`config.mk`:
```
export PLATFORM = asap7
export DESIGN_NAME = keypad_debounce_encoder
export DESIGN_NICKNAME = d
export VERILOG_FILES = /design/src/rtl/keypad_debounce_encoder.sv
export SDC_FILE = /design/constraint.sdc
export NUM_CORES = 1
export LEC_CHECK = 0
export BUFFER_PORTS_ARGS = -buffer_cell BUFx4_ASAP7_75t_R
export CORE_MARGIN = 2
export CORE_UTILIZATION = 45
export CORNER = TC
export DETAILED_ROUTE_END_ITERATION = 12
export PLACE_DENSITY = 0.69
export SYNTH_ARGS = -nofsm -noshare
export SYNTH_HDL_FRONTEND = slang
export SYNTH_SLANG_ARGS = --single-unit
```
`constraint.sdc`:
```
# times in ps, capacitances in fF
create_clock -name clk -period 445 [get_ports clk]
set_input_delay 66.75 -clock clk [delete_from_list [all_inputs] [get_ports clk]]
set_output_delay 66.75 -clock clk [all_outputs]
set_load 3 [all_outputs]
```
`src/rtl/keypad_debounce_encoder.sv`:
```
// keypad_debounce_encoder
// Front end for the lock controller. It synchronizes ten raw key lines and
// debounces them. Each accepted press is turned into a 4-bit digit plus a
// one-cycle enter strobe.
// Optional feature macro: KEYPAD_REPEAT_EN. When it is defined, a held key
// re-issues its strobe every REPEAT_CYCLES cycles. When it is undefined, each
// press gives exactly one strobe.
module keypad_debounce_encoder #(
   parameter int DEBOUNCE_CYCLES = 4,
   parameter int REPEAT_CYCLES   = 16
) (
   input  logic       clk,
   input  logic       reset,
   input  logic [9:0] keys,
   output logic [3:0] digit,
   output logic       enter,
   output logic       key_held
);
   localparam int MAX_CYCLES = (DEBOUNCE_CYCLES > REPEAT_CYCLES) ? DEBOUNCE_CYCLES : REPEAT_CYCLES;
   localparam int CW = $clog2(MAX_CYCLES) + 1;
   localparam logic [CW-1:0] DEB_LAST = CW'(DEBOUNCE_CYCLES - 1);
   localparam logic [CW-1:0] CNT_ONE  = CW'(1);
   localparam logic [CW-1:0] CNT_ZERO = CW'(0);

   typedef enum logic [1:0] {
      IDLE    = 2'd0,
      PRESS   = 2'd1,
      HELD    = 2'd2,
      RELEASE = 2'd3
   } state_t;

   // True when exactly one key line is active.
   function automatic logic is_single(input logic [9:0] x);
      return (x != 10'd0) && ((x & (x - 10'd1)) == 10'd0);
   endfunction

   // Index of the highest set bit. Callers only use it on single-bit values.
   function automatic logic [3:0] key_index(input logic [9:0] x);
      logic [3:0] idx;
      idx = 4'd0;
      for (int i = 0; i < 10; i++) begin
         idx = x[i] ? 4'(i) : idx;
      end
      return idx;
   endfunction

   // One-hot key pattern for an index.
   function automatic logic [9:0] onehot(input logic [3:0] idx);
      return 10'd1 << idx;
   endfunction

   logic [9:0]    s1_r, s2_r;
   state_t        state_r, state_s;
   logic [3:0]    cand_r, cand_s;
   logic [CW-1:0] cnt_r, cnt_s;
   logic [3:0]    digit_r, digit_s;
   logic          enter_r, enter_s;
   logic          key_held_r, key_held_s;
`ifdef KEYPAD_REPEAT_EN
   localparam logic [CW-1:0] REP_LAST = CW'(REPEAT_CYCLES - 1);
   logic [CW-1:0] rcnt_r, rcnt_s;
`endif

   // Two-flop synchronizer; the FSM only ever looks at s2_r.
   always_ff @(posedge clk or posedge reset) begin
      if (reset) begin
         s1_r <= 10'd0;
         s2_r <= 10'd0;
      end else begin
         s1_r <= keys;
         s2_r <= s1_r;
      end
   end

   // Debounce FSM next-state logic, plus the strobe and digit capture.
   always_comb begin
      state_s = state_r;
      cand_s  = cand_r;
      cnt_s   = cnt_r;
      digit_s = digit_r;
      enter_s = 1'b0;
`ifdef KEYPAD_REPEAT_EN
      rcnt_s  = rcnt_r;
`endif
      case (state_r)
         IDLE: begin
            if (is_single(s2_r)) begin
               cand_s  = key_index(s2_r);
               cnt_s   = CNT_ZERO;
               state_s = PRESS;
            end else begin
               state_s = IDLE;
            end
         end
         PRESS: begin
            if (s2_r == onehot(cand_r)) begin
               if (cnt_r == DEB_LAST) begin
                  digit_s = cand_r;
                  enter_s = 1'b1;
                  state_s = HELD;
`ifdef KEYPAD_REPEAT_EN
                  rcnt_s  = CNT_ZERO;
`endif
               end else begin
                  cnt_s = cnt_r + CNT_ONE;
               end
            end else begin
               state_s = IDLE;
            end
         end
         HELD: begin
            if (s2_r == 10'd0) begin
               cnt_s   = CNT_ZERO;
               state_s = RELEASE;
            end else begin
               state_s = HELD;
`ifdef KEYPAD_REPEAT_EN
               if (s2_r == onehot(digit_r)) begin
                  if (rcnt_r == REP_LAST) begin
                     enter_s = 1'b1;
                     rcnt_s  = CNT_ZERO;
                  end else begin
                     rcnt_s = rcnt_r + CNT_ONE;
                  end
               end else begin
                  rcnt_s = CNT_ZERO;
               end
`endif
            end
         end
         RELEASE: begin
            if (s2_r == 10'd0) begin
               if (cnt_r == DEB_LAST) begin
                  state_s = IDLE;
               end else begin
                  cnt_s = cnt_r + CNT_ONE;
               end
            end else begin
               // A release bounce returns to HELD without a new strobe.
               cnt_s   = CNT_ZERO;
               state_s = HELD;
`ifdef KEYPAD_REPEAT_EN
               rcnt_s  = CNT_ZERO;
`endif
            end
         end
         default: begin
            state_s = IDLE;
         end
      endcase
      key_held_s = (state_s == HELD) || (state_s == RELEASE);
   end

   // FSM state, counters and registered outputs.
   always_ff @(posedge clk or posedge reset) begin
      if (reset) begin
         state_r    <= IDLE;
         cand_r     <= 4'd0;
         cnt_r      <= CNT_ZERO;
         digit_r    <= 4'd0;
         enter_r    <= 1'b0;
         key_held_r <= 1'b0;
`ifdef KEYPAD_REPEAT_EN
         rcnt_r     <= CNT_ZERO;
`endif
      end else begin
         state_r    <= state_s;
         cand_r     <= cand_s;
         cnt_r      <= cnt_s;
         digit_r    <= digit_s;
         enter_r    <= enter_s;
         key_held_r <= key_held_s;
`ifdef KEYPAD_REPEAT_EN
         rcnt_r     <= rcnt_s;
`endif
      end
   end

   assign digit    = digit_r;
   assign enter    = enter_r;
   assign key_held = key_held_r;

endmodule

```
# After elaboration in Yosys (flattened, before gate mapping)
# Index checks and enable logic that the tools add are counted.
# op_classes
add_sub_neg,2
bitwise,1
muxes,25
shift,1
reduce_logical,9
n_eq_ne,10
# ops
op,count
2-to-1 mux 5 bit,5
logical NOT 10 bit,2
one-hot mux 5 bit (4 select lines),1
2-to-1 mux 2 bit,6
2-to-1 mux 3 bit,4
bitwise AND 10 bit,1
== test 10 bit,1
nonzero test 10 bit,1
<< shifter 1 x 4 -> 10 bit (first input constant),1
subtractor 10 x 1 -> 10 bit (second input constant),1
== test 2 bit (second input constant),4
2-to-1 mux 4 bit,2
one-hot mux 2 bit (4 select lines),1
2-to-1 mux 1 bit,6
!= test 2 bit (second input constant),3
AND reduction 3 bit,2
adder 5 x 1 -> 5 bit (second input constant),1
== test 5 x 2 -> 1 bit (second input constant),1
== test 2 x 1 -> 1 bit (second input constant),1
logical NOT 2 bit,1
AND reduction 2 bit,1
logical AND 1 bit,1
logical OR 1 bit,1
# totals
output_inout_bits,6
regBits,37
in_bits,12

# Logic depth before layout (Yosys ltp)
# Gate-level depths: netlist of run 1.
# logic_depth
depth_word,9
ltp_mapped,9

# Worst setup path before layout of run 1
# OpenSTA, ideal clock, no wires.
# synth_timing
path_type,register to register
start,register cand_r[0]
end,register digit_r[1] (netlist: digit[1])
stages_incl_launch_ff,10
setup_slack_ps,123.7
arrival_ps,302.4
period_less_slack_ps,321.3
required_ps,426.1
cell_sequence,DFFASRHQNx1 -> BUFx6f -> OR2x2 -> OR5x1 -> OA31x2 -> AO211x2 -> OR4x1 -> BUFx6f -> NAND2x1 -> OA21x2
# synth_via
elab_chain_cells,3
# synth_lines
item,line,text
"start, declared",54,"logic [3:0] cand_r, cand_s;"
"start signal, assigned",168,cand_r <= cand_s;
<< shifter 1 x 4 -> 10 bit,49,return 10'd1 << idx;
== test 10 bit,96,if (s2_r == onehot(cand_r)) begin
AND reduction 3 bit (no line),-,
"end signal, assigned",170,digit_r <= digit_s;
"end, declared",56,"logic [3:0] digit_r, digit_s;"
# No other way between the ends.
# A chain may end at the register's enable or synchronous reset.

# Worst setup path in the final report of run 1
# layout_timing
start,register cand_r[1]
end,register digit_r[2] (netlist: digit[2])
# Same word-level chain as after synthesis.

==> results.tsv, run 1 <==
stage	metric	value	unit
critical_path	r2r-start	cand_r[1]	
sta	hold_viol	0	
critical_path	worstSetupStartpointType	flop	
sta	fin_setup_tns	0	ps
finish	final_util	54.7	%
cts	cts_setup_buffers	0	
drt	vias_per_cell	6.24	
critical_path	max_stage_delay	104	ps
min_path	hold_start	keys[0]	
critical_path	setup.worst_path.class	flop to flop	
drt	dr.pass1.iters	2	
sta	timing.hold.ws	13.7	ps
min_path	whs_endpoint	s1_r[0]	
critical_path	crit_family	simple AND/OR/NAND/NOR gates	
cts	cts-root-buf	BUFx2	
sta	drv_slew	0	
logic_synthesis	synth_ff_type	DFFASRHQNx1	
drt	drc	0	
drt	drtAntennaViolNets	0	
floorplan	core	63.0	µm²
cts	clock-sinks	36	
global_route	grt_pass1_vias	1781	
critical_path	endpoint_kind	flop	
critical_path	cpMaxStageDelayCell	DFFASRHQNx1	
global_route	grt_pass1_wl	811	µm
placed_design	port-buffer-count	17	
cts	cts_tree	done	
finish	layout-drive-gt1-share	29.1	%
critical_path	path_cells	INVx1, OR5x1, OA31x2, AO211x2, OR4x1, NAND2x1, OA21x2	
global_route	overflow	0	
cts	h-tree-depth	2	
floorplan	start_util	47.4	%
logic_synthesis	synthesis.area	29.8	µm²
critical_path	critical_path_buf_inv_count	1	
placed_design	hpwl	378	µm
drt	drt-initial-drc-count	26	
job	drv_cap	0	
sta	fin_crit	383	ps
cts	clockBufferDepth	2	
outcome	status	finished clean	
pwr	ir_worst_vdd	1.24	mV
logic_synthesis	synthDistinctLibCells	36	
floorplan	dieArea	147	µm²
sta	post-route-period-util	86.2	%
critical_path	cp_data_arrival_time	426	ps
sta	worst_pin_slew	178	ps
global_route	track_usage	4.09	%
finish	num_antenna_cells	0	
critical_path	path_max_fanout	10	
cts	hold_buffers	0	
drt	wl_m3	238	µm
cts	clk_pin_slew	39	ps
min_path	min_path_type	input pin to flop	
critical_path	reg2reg_slack	62	ps
floorplan	dieHeight	12.1	µm
sta	slew_headroom	44.3	%
critical_path	reg2regPathDepth	7	
min_path	whs_path_depth	1	
sta	skew	5.19	ps
pwr	p_leak	23.9	nW
pwr	power.density	4990	mW/mm²
critical_path	critPathRequiredTime	488	ps
placed_design	gp_congestion	0.582	
drt	post_drt_wl_per_cell	1.54	µm
logic_synthesis	ys_ff_latch	36	
floorplan	die_x	12.1	µm
drt	drt-total-wl	487	µm
drt	route.m4.wl	37	µm
cts	clk_latency	54	ps
floorplan	io-pin-count	18	
sta	fmax	2610	MHz
finish	syn_to_final_growth	15.5	%
logic_synthesis	yosys_warnings	1	
floorplan	row_count	29	
drt	wl_m2	201	µm
critical_path	reg2reg_to	digit[2]	
cts	cts_resized	0	
sta	rsz0062_at_grt	false	
logic_synthesis	async_reset_ff_share	100	%
global_route	grt_max_degree	23	
logic_synthesis	avgSynthCellArea	0.145	µm²
logic_synthesis	syn_inst	206	
sta	finalSetupViolCount	0	
logic_synthesis	ys_seq_area_share	45.7	%
pwr	finalPower	0.172	mW
finish	layout_common_cells	DFFASRHQNx1, TIEHIx1, INVx1	
finish	nets	269	
drt	vias	1973	
cts	cts_buffers	5	
-- where the power goes --
part	total, mW	internal, mW	switching [mW]
logic	0.0377	0.0176	0.0200
clock network	0.0507	0.0151	0.0356
registers	0.0835	0.0736	0.00991
-- logic make-up after synthesis --
logic type               after synthesis  synth area share [%]
AO/OA/AOI/OAI                         53                  21.2
XOR/XNOR                               3                  1.61
buffers and inverters                 42                  8.70
AND/OR/NAND/NOR                       70                  22.2
adder cells (fa/ha/maj)                1                 0.440
other                                  1                 0.147
flip-flops                            36                  45.7
-- per-layer routing --
layer  vias to the layer above  GRT usage, %  share of wire [%]
M2                        1103          9.24                 41
M4                           9          1.41                7.6
M3                          92          8.13                 49
M5                           0          1.12                1.8
M6                           0             0                  0
M7                           -             0                  0
M1                         769             -                  -
-- area by class of cell --
type / instances / area (µm²)
sequential: 36 / 13.6
fill: 335 / 28.5
clock inverter: 3 / 0.277
clock buffer: 5 / 0.365
timing repair buffer: 19 / 1.91
tie: 36 / 1.57
tap: 58 / 1.69
multi-input combinational: 127 / 13.6
inverter: 32 / 1.46
-- worst max path at each step --
stage | cells past startpoint | startpoint | slack (ps) | end
6_report | 7 | cand_r[1] | 62 | digit[2]
5_1_grt | 7 | cand_r[1] | 53 | digit[3]
4_1_cts | 7 | cand_r[1] | 64 | digit[2]
3_5_place_dp | 7 | cand_r[1] | 70 | digit[2]
3_3_place_gp | 7 | cand_r[1] | 71 | digit[1]
2_1_floorplan | 9 | cand_r[0] | 124 | digit[1]
-- synth_stat cells (5+ instances only) --
cell | count | area, µm²
AND2x2 | 7 | 0.612
AND3x1 | 6 | 0.525
AND4x1 | 7 | 0.714
AO21x1 | 8 | 0.700
AOI21x1 | 7 | 0.816
BUFx6f | 5 | 0.729
DFFASRHQNx1 | 36 | 13.6
INVx1 | 29 | 1.27
NAND2x1 | 18 | 1.57
NOR2x1 | 7 | 0.612
OA211x2 | 7 | 0.816
OA21x2 | 17 | 1.74
OR3x1 | 9 | 0.787
-- sequential cells by signal, summed over array words and instances, names as in the netlist --
register and cells:
s1_r 10, s2_r 10, cnt_r 5, cand_r 4, digit 4, enter 1, key_held 1, state_r 1
-- through the flow --
stage,cells,instance area (µm²),setup WS [ps]
finish,316,34.5,61.6
global route,316,34.5,53.0
CTS,316,34.5,64.4
detailed placement,308,33.8,70.0
global placement,308,33.8,71.2
floorplan,241,31.4,124
Power figures use the tool's default switching activity.
==> inputs of run 2 (changes only) <==
--- a/config.mk
+++ b/config.mk
@@ -6,11 +6,13 @@
 export NUM_CORES = 1
 export LEC_CHECK = 0
 export BUFFER_PORTS_ARGS = -buffer_cell BUFx4_ASAP7_75t_R
+export CELL_PAD_IN_SITES_DETAIL_PLACEMENT = 0
+export CELL_PAD_IN_SITES_GLOBAL_PLACEMENT = 2
 export CORE_MARGIN = 2
-export CORE_UTILIZATION = 45
+export CORE_UTILIZATION = 41
 export CORNER = TC
 export DETAILED_ROUTE_END_ITERATION = 12
-export PLACE_DENSITY = 0.69
+export PLACE_DENSITY = 0.85
 export SYNTH_ARGS = -nofsm -noshare
 export SYNTH_HDL_FRONTEND = slang
 export SYNTH_SLANG_ARGS = --single-unit
==> run 2 against run 1 <==
Compared with the run above:
- via count rose by 1.2%
- clock power decreased by 0.8%
- hold slack improved by 1.1 ps
- utilization shrank 6.0 points
- maximum frequency grew 0.35%
- die area is 6.5% higher
- count of clock-buffer cells in the layout up 1
- combinational power about the same
- sequential cell count did not move
- sequential power about the same
- setup slack better by 1.4 ps
- first-iteration DRC count rose by 92%
- largest cell class unchanged
- highest routed layer unchanged
==> results.tsv, run 2 (synthesized netlist as in run 1, its figures left out) <==
stage	metric	value	unit	change
sta	post-route-period-util	85.9	%	was 86.2%
finish	layout-drive-gt1-share	29.1	%	unchanged
pwr	p_leak	23.9	nW	about the same
global_route	grtUsagem2	9.42	%	was 9.24%
critical_path	critPathCapture	digit[2]		unchanged
critical_path	critPathRequiredTime	486	ps	was 488 ps
floorplan	row_count	31		was 29
cts	clk_latency	53	ps	was 54 ps
pwr	power.density	4960	mW/mm²	was 4990 mW/mm²
sta	drv_slew	0		unchanged
finish	syn_to_final_growth	15.9	%	was 15.5%
floorplan	start_util	42.1	%	was 47.4%
floorplan	io-pin-count	18		unchanged
finish	final_util	48.7	%	was 54.7%
global_route	grt_pass1_vias	1827		was 1781
critical_path	path_max_fanout	10		unchanged
finish	largest_registers	s1_r (10), s2_r (10), cnt_r (5)		unchanged
min_path	min_path_type	input pin to flop		unchanged
critical_path	r2r-start	cand_r[1]		unchanged
sta	skew	4.70	ps	was 5.19 ps
global_route	gr-usage-m4	2.02	%	was 1.41%
cts	clockBufferDepth	2		unchanged
floorplan	dieArea	157	µm²	was 147 µm²
critical_path	worstSetupStartpointType	flop		unchanged
critical_path	endpoint_kind	flop		unchanged
finish	num-fill-cells	404		was 335
critical_path	path_cells	INVx1, OR5x1, OA31x2, AO211x2, OR4x1, NAND2x1, OA21x2		unchanged
critical_path	crit_start	cand_r[1]		unchanged
critical_path	reg2regPathDepth	7		unchanged
drt	dr.pass1.iters	2		unchanged
global_route	overflow	0		unchanged
sta	finalSetupViolCount	0		unchanged
sta	fmax	2620	MHz	was 2610 MHz
cts	cts-root-buf	BUFx2		unchanged
outcome	status	finished clean		unchanged
finish	nets	269		unchanged
finish	layout_common_cells	DFFASRHQNx1, TIEHIx1, INVx1		unchanged
drt	vias_per_cell	6.24		about the same
critical_path	max_stage_delay	102	ps	was 104 ps
drt	drtAntennaViolNets	0		unchanged
cts	clk_pin_slew	36	ps	was 39 ps
global_route	grt_busiest_layer	M2		unchanged
cts	cts_setup_buffers	0		unchanged
sta	fin_setup_tns	0	ps	unchanged
cts	clock-sinks	36		unchanged
placed_design	port-buffer-count	17		unchanged
global_route	use_m3	8.22	%	was 8.13%
placed_design	gp_congestion	0.554		was 0.582
cts	hold_buffers	0		unchanged
floorplan	core	71.0	µm²	was 63.0 µm²
cts	cts_resized	0		unchanged
critical_path	cpMaxStageDelayCell	DFFASRHQNx1		unchanged
pwr	ir_worst_vdd	1.38	mV	was 1.24 mV
critical_path	cp_data_arrival_time	423	ps	was 426 ps
placed_design	hpwl	381	µm	was 378 µm
cts	cts_buffers	5		unchanged
global_route	grt_pass1_wl	860	µm	was 811 µm
sta	rsz0062_at_grt	false		unchanged
critical_path	setup.worst_path.class	flop to flop		unchanged
finish	num_antenna_cells	0		unchanged
sta	hold_viol	0		unchanged
critical_path	critical_path_buf_inv_count	1		unchanged
drt	drt-total-wl	500	µm	was 487 µm
cts	h-tree-depth	2		unchanged
sta	worst_pin_slew	107	ps	was 178 ps
floorplan	dieHeight	12.5	µm	was 12.1 µm
drt	vias	1997		was 1973
critical_path	reg2reg_slack	63	ps	was 62 ps
critical_path	cp.depth	7		unchanged
job	drv_cap	0		unchanged
critical_path	crit_family	simple AND/OR/NAND/NOR gates		unchanged
drt	drt-initial-drc-count	50		was 26
placed_design	dp.cells	312		was 308
drt	post_drt_wl_per_cell	1.56	µm	was 1.54 µm
sta	fin_crit	382	ps	was 383 ps
finish	fin_cells	320		was 316
drt	drc	0		unchanged
global_route	track_usage	4.22	%	was 4.09%
cts	cts_tree	done		unchanged
floorplan	die_x	12.5	µm	was 12.1 µm
global_route	grt_max_degree	37		was 23
critical_path	reg2reg_to	digit[2]		unchanged
sta	slew_headroom	66.7	%	was 44.3%
## run 2: changes by cell type in the layout (fill, tap and decap cells not counted), sizes merged
cell | previous run | this run
BUF | 24 | 25
INV | 35 | 34
## run 2: how the worst min path moves through the flow
stage               startpoint       to  slack (ps)  cells past startpoint
detailed placement     s1_r[8]  s2_r[8]          47                      1
global route           keys[8]  s1_r[8]           9                      1
CTS                    keys[8]  s1_r[8]          13                      1
finish                 keys[2]  s1_r[2]          15                      1
floorplan              s1_r[0]  s2_r[0]          47                      1
global placement       s1_r[0]  s2_r[0]          47                      1
## run 2: area by class of cell
type | instances | area [µm²] | area share, %
Clock buffer | 6 | 0.437 | 1.26
Clock inverter | 2 | 0.190 | 0.548
Inverter | 32 | 1.46 | 4.22
Multi-Input combinational cell | 127 | 13.6 | 39.2
Sequential cell | 36 | 13.6 | 39.5
Tap cell | 62 | 1.81 | 5.23
Tie cell | 36 | 1.57 | 4.55
Timing Repair Buffer | 19 | 1.91 | 5.52
## run 2: worst register-to-register path: stages (launching register included)
cell	delay [ps]
DFFASRHQNx1	102
INVx1	46
OR5x1	49
OA31x2	36
AO211x2	26
OR4x1	66
NAND2x1	23
OA21x2	24
## run 2: routing by layer
metal | share of wire, % | vias up | routed length, µm
M4 | 10 | 7 | 50
M7 | 0 | - | 0
M5 | 1.6 | 0 | 8
M2 | 40 | 1134 | 202
M3 | 48 | 87 | 239
M6 | 0 | 0 | 0
M1 | - | 769 | -
## run 2: per-stage QoR
stage          hold WS (ps)  setup slack, ps  total power [mW]  instance area [µm²]
2_1_floorplan          46.6              124             0.120                 31.4
4_1_cts                12.6             65.0             0.173                 34.6
6_report               14.8             62.9             0.172                 34.6
3_3_place_gp           46.7             69.2             0.123                 34.0
3_5_place_dp           47.1             69.3             0.124                 34.0
5_1_grt                8.66             53.6             0.179                 34.6
## run 2: power breakdown
part / internal, mW / switching (mW)
clock: 0.0162 / 0.0341
combinational: 0.0176 / 0.0201
sequential: 0.0737 / 0.00999
==> inputs of run 3 (changes only) <==
--- a/config.mk
+++ b/config.mk
@@ -5,7 +5,7 @@
 export SDC_FILE = /design/constraint.sdc
 export NUM_CORES = 1
 export LEC_CHECK = 0
-export BUFFER_PORTS_ARGS = -buffer_cell BUFx4_ASAP7_75t_R
+export BUFFER_PORTS_ARGS = -buffer_cell BUFx2_ASAP7_75t_R
 export CELL_PAD_IN_SITES_DETAIL_PLACEMENT = 0
 export CELL_PAD_IN_SITES_GLOBAL_PLACEMENT = 2
 export CORE_MARGIN = 2
==> run 3 against run 2 <==
Compared with the run above:
- via count down 3.6%
- clock power grew 13%
- sequential cell count stayed put
- routed wire length shrank 0.80%
- critical path type unchanged
- largest cell class unchanged
- highest routed layer unchanged
==> results.tsv, run 3 (synthesized netlist as in run 1, its figures left out) <==
stage	metric	value	unit	change
drt	vias	1926		was 1997
drt	drtAntennaViolNets	0		unchanged
finish	fin_area	34.2	µm²	was 34.6 µm²
critical_path	reg2reg_slack	68	ps	was 63 ps
cts	clk_latency	52	ps	was 53 ps
cts	cts_setup_buffers	0		unchanged
job	drv_cap	0		unchanged
sta	worst_pin_slew	104	ps	was 107 ps
cts	cts_tree	done		unchanged
cts	clock-sinks	36		unchanged
pwr	p_leak	22.9	nW	was 23.9 nW
min_path	min_path_type	input pin to flop		unchanged
global_route	grt_max_degree	37		unchanged
cts	clockBufferDepth	2		unchanged
cts	hold_buffers	0		unchanged
sta	hold_viol	0		unchanged
critical_path	endpoint_kind	flop		unchanged
cts	h-tree-depth	2		unchanged
cts	cts_resized	0		unchanged
sta	rsz0062_at_grt	false		unchanged
pwr	power.density	5190	mW/mm²	was 4960 mW/mm²
placed_design	dpl-instance-area	33.5	µm²	was 34.0 µm²
finish	largest_registers	s1_r (10), s2_r (10), cnt_r (5)		unchanged
cts	cts-root-buf	BUFx2		unchanged
finish	num-fill-cells	402		was 404
critical_path	reg2regPathDepth	7		unchanged
sta	fin_crit	377	ps	was 382 ps
critical_path	worstSetupStartpointType	flop		unchanged
global_route	overflow	0		unchanged
floorplan	core	71.0	µm²	unchanged
min_path	whs_endpoint	s1_r[0]		was s1_r[2]
sta	drv_slew	0		unchanged
finish	syn_to_final_growth	14.5	%	was 15.9%
sta	fmax	2650	MHz	was 2620 MHz
finish	num_antenna_cells	0		unchanged
drt	dr.pass1.iters	3		was 2
floorplan	die_x	12.5	µm	unchanged
critical_path	crit_start	cand_r[1]		unchanged
sta	finalSetupViolCount	0		unchanged
floorplan	dieArea	157	µm²	unchanged
drt	drt-total-wl	496	µm	was 500 µm
drt	drc	0		unchanged
finish	layout_common_cells	DFFASRHQNx1, TIEHIx1, INVx1		unchanged
placed_design	port-buffer-count	17		unchanged
outcome	status	finished clean		unchanged
floorplan	start_util	42.1	%	unchanged
floorplan	dieHeight	12.5	µm	unchanged
drt	vias_per_cell	6.04		was 6.24
critical_path	path_max_fanout	10		unchanged
critical_path	setup.worst_path.class	flop to flop		unchanged
finish	layout-drive-gt1-share	28.8	%	was 29.1%
critical_path	cp_data_arrival_time	419	ps	was 423 ps
drt	post_drt_wl_per_cell	1.55	µm	was 1.56 µm
pwr	ir_worst_vdd	1.43	mV	was 1.38 mV
cts	clk_pin_slew	35	ps	was 36 ps
drt	drt-initial-drc-count	28		was 50
floorplan	io-pin-count	18		unchanged
global_route	grt_pass1_vias	1802		was 1827
min_path	whs_path_depth	1		unchanged
floorplan	row_count	31		unchanged
sta	slew_headroom	67.5	%	was 66.7%
sta	post-route-period-util	84.8	%	was 85.9%
sta	skew	6.01	ps	was 4.70 ps
critical_path	critPathRequiredTime	486	ps	about the same
placed_design	hpwl	379	µm	was 381 µm
min_path	hold_start	keys[0]		was keys[2]
cts	cts_buffers	5		unchanged
critical_path	r2r-start	cand_r[1]		unchanged
global_route	track_usage	4.17	%	was 4.22%
finish	nets	269		unchanged
critical_path	reg2reg_to	digit[0]		was digit[2]
sta	fin_setup_tns	0	ps	unchanged
placed_design	gp_congestion	0.557		was 0.554
global_route	grt_pass1_wl	844	µm	was 860 µm
[run 3: through the flow]
step / hold WS, ps / power [mW] / setup WS (ps) / instances / utilization, %
after floorplan: 46.6 / 0.120 / 124 / 241 / -
after global placement: 46.7 / 0.122 / 69.7 / 312 / 47.2
after detailed placement: 47.4 / 0.123 / 69.3 / 312 / 47.2
after CTS: 10.2 / 0.179 / 66.3 / 319 / 48.2
after global routing: 5.64 / 0.185 / 50.1 / 319 / 48.2
final: 11.6 / 0.177 / 67.7 / 319 / 48.2
[run 3: power by group]
part           switching [mW]  internal (mW)
clock                  0.0306         0.0265
combinational          0.0200         0.0166
sequential            0.00988         0.0738
[run 3: how the worst max path moves through the flow]
stage / endpoint / slack [ps] / depth (start not counted)
after floorplan: digit[1] / 124 / 9
after global placement: digit[3] / 70 / 7
after detailed placement: digit[0] / 69 / 7
after CTS: digit[0] / 66 / 7
after global routing: digit[2] / 50 / 7
final: digit[0] / 68 / 7
[run 3: critical path, stage by stage, from the launching register on]
cell and delay (ps):
DFFASRHQNx1 102, INVx1 43, OR5x1 47, OA31x2 35, AO211x2 25, OR4x1 66, NAND2x1 21, OA21x2 24
[run 3: cell type report]
type | count | area [µm²] | area share, %
clock buffer | 7 | 0.714 | 2.09
inverter | 32 | 1.46 | 4.27
multi-input combinational | 127 | 13.6 | 39.7
sequential | 36 | 13.6 | 39.9
tap | 62 | 1.81 | 5.29
tie | 36 | 1.57 | 4.61
timing repair buffer | 19 | 1.41 | 4.14
[run 3: routing by layer]
metal,vias to the layer above,global-route usage (%),wire length [µm]
M7,-,0,0
M6,0,0,0
M5,0,0.930,7
M4,6,2.33,54
M3,70,7.86,231
M2,1082,9.33,202
M1,768,-,-
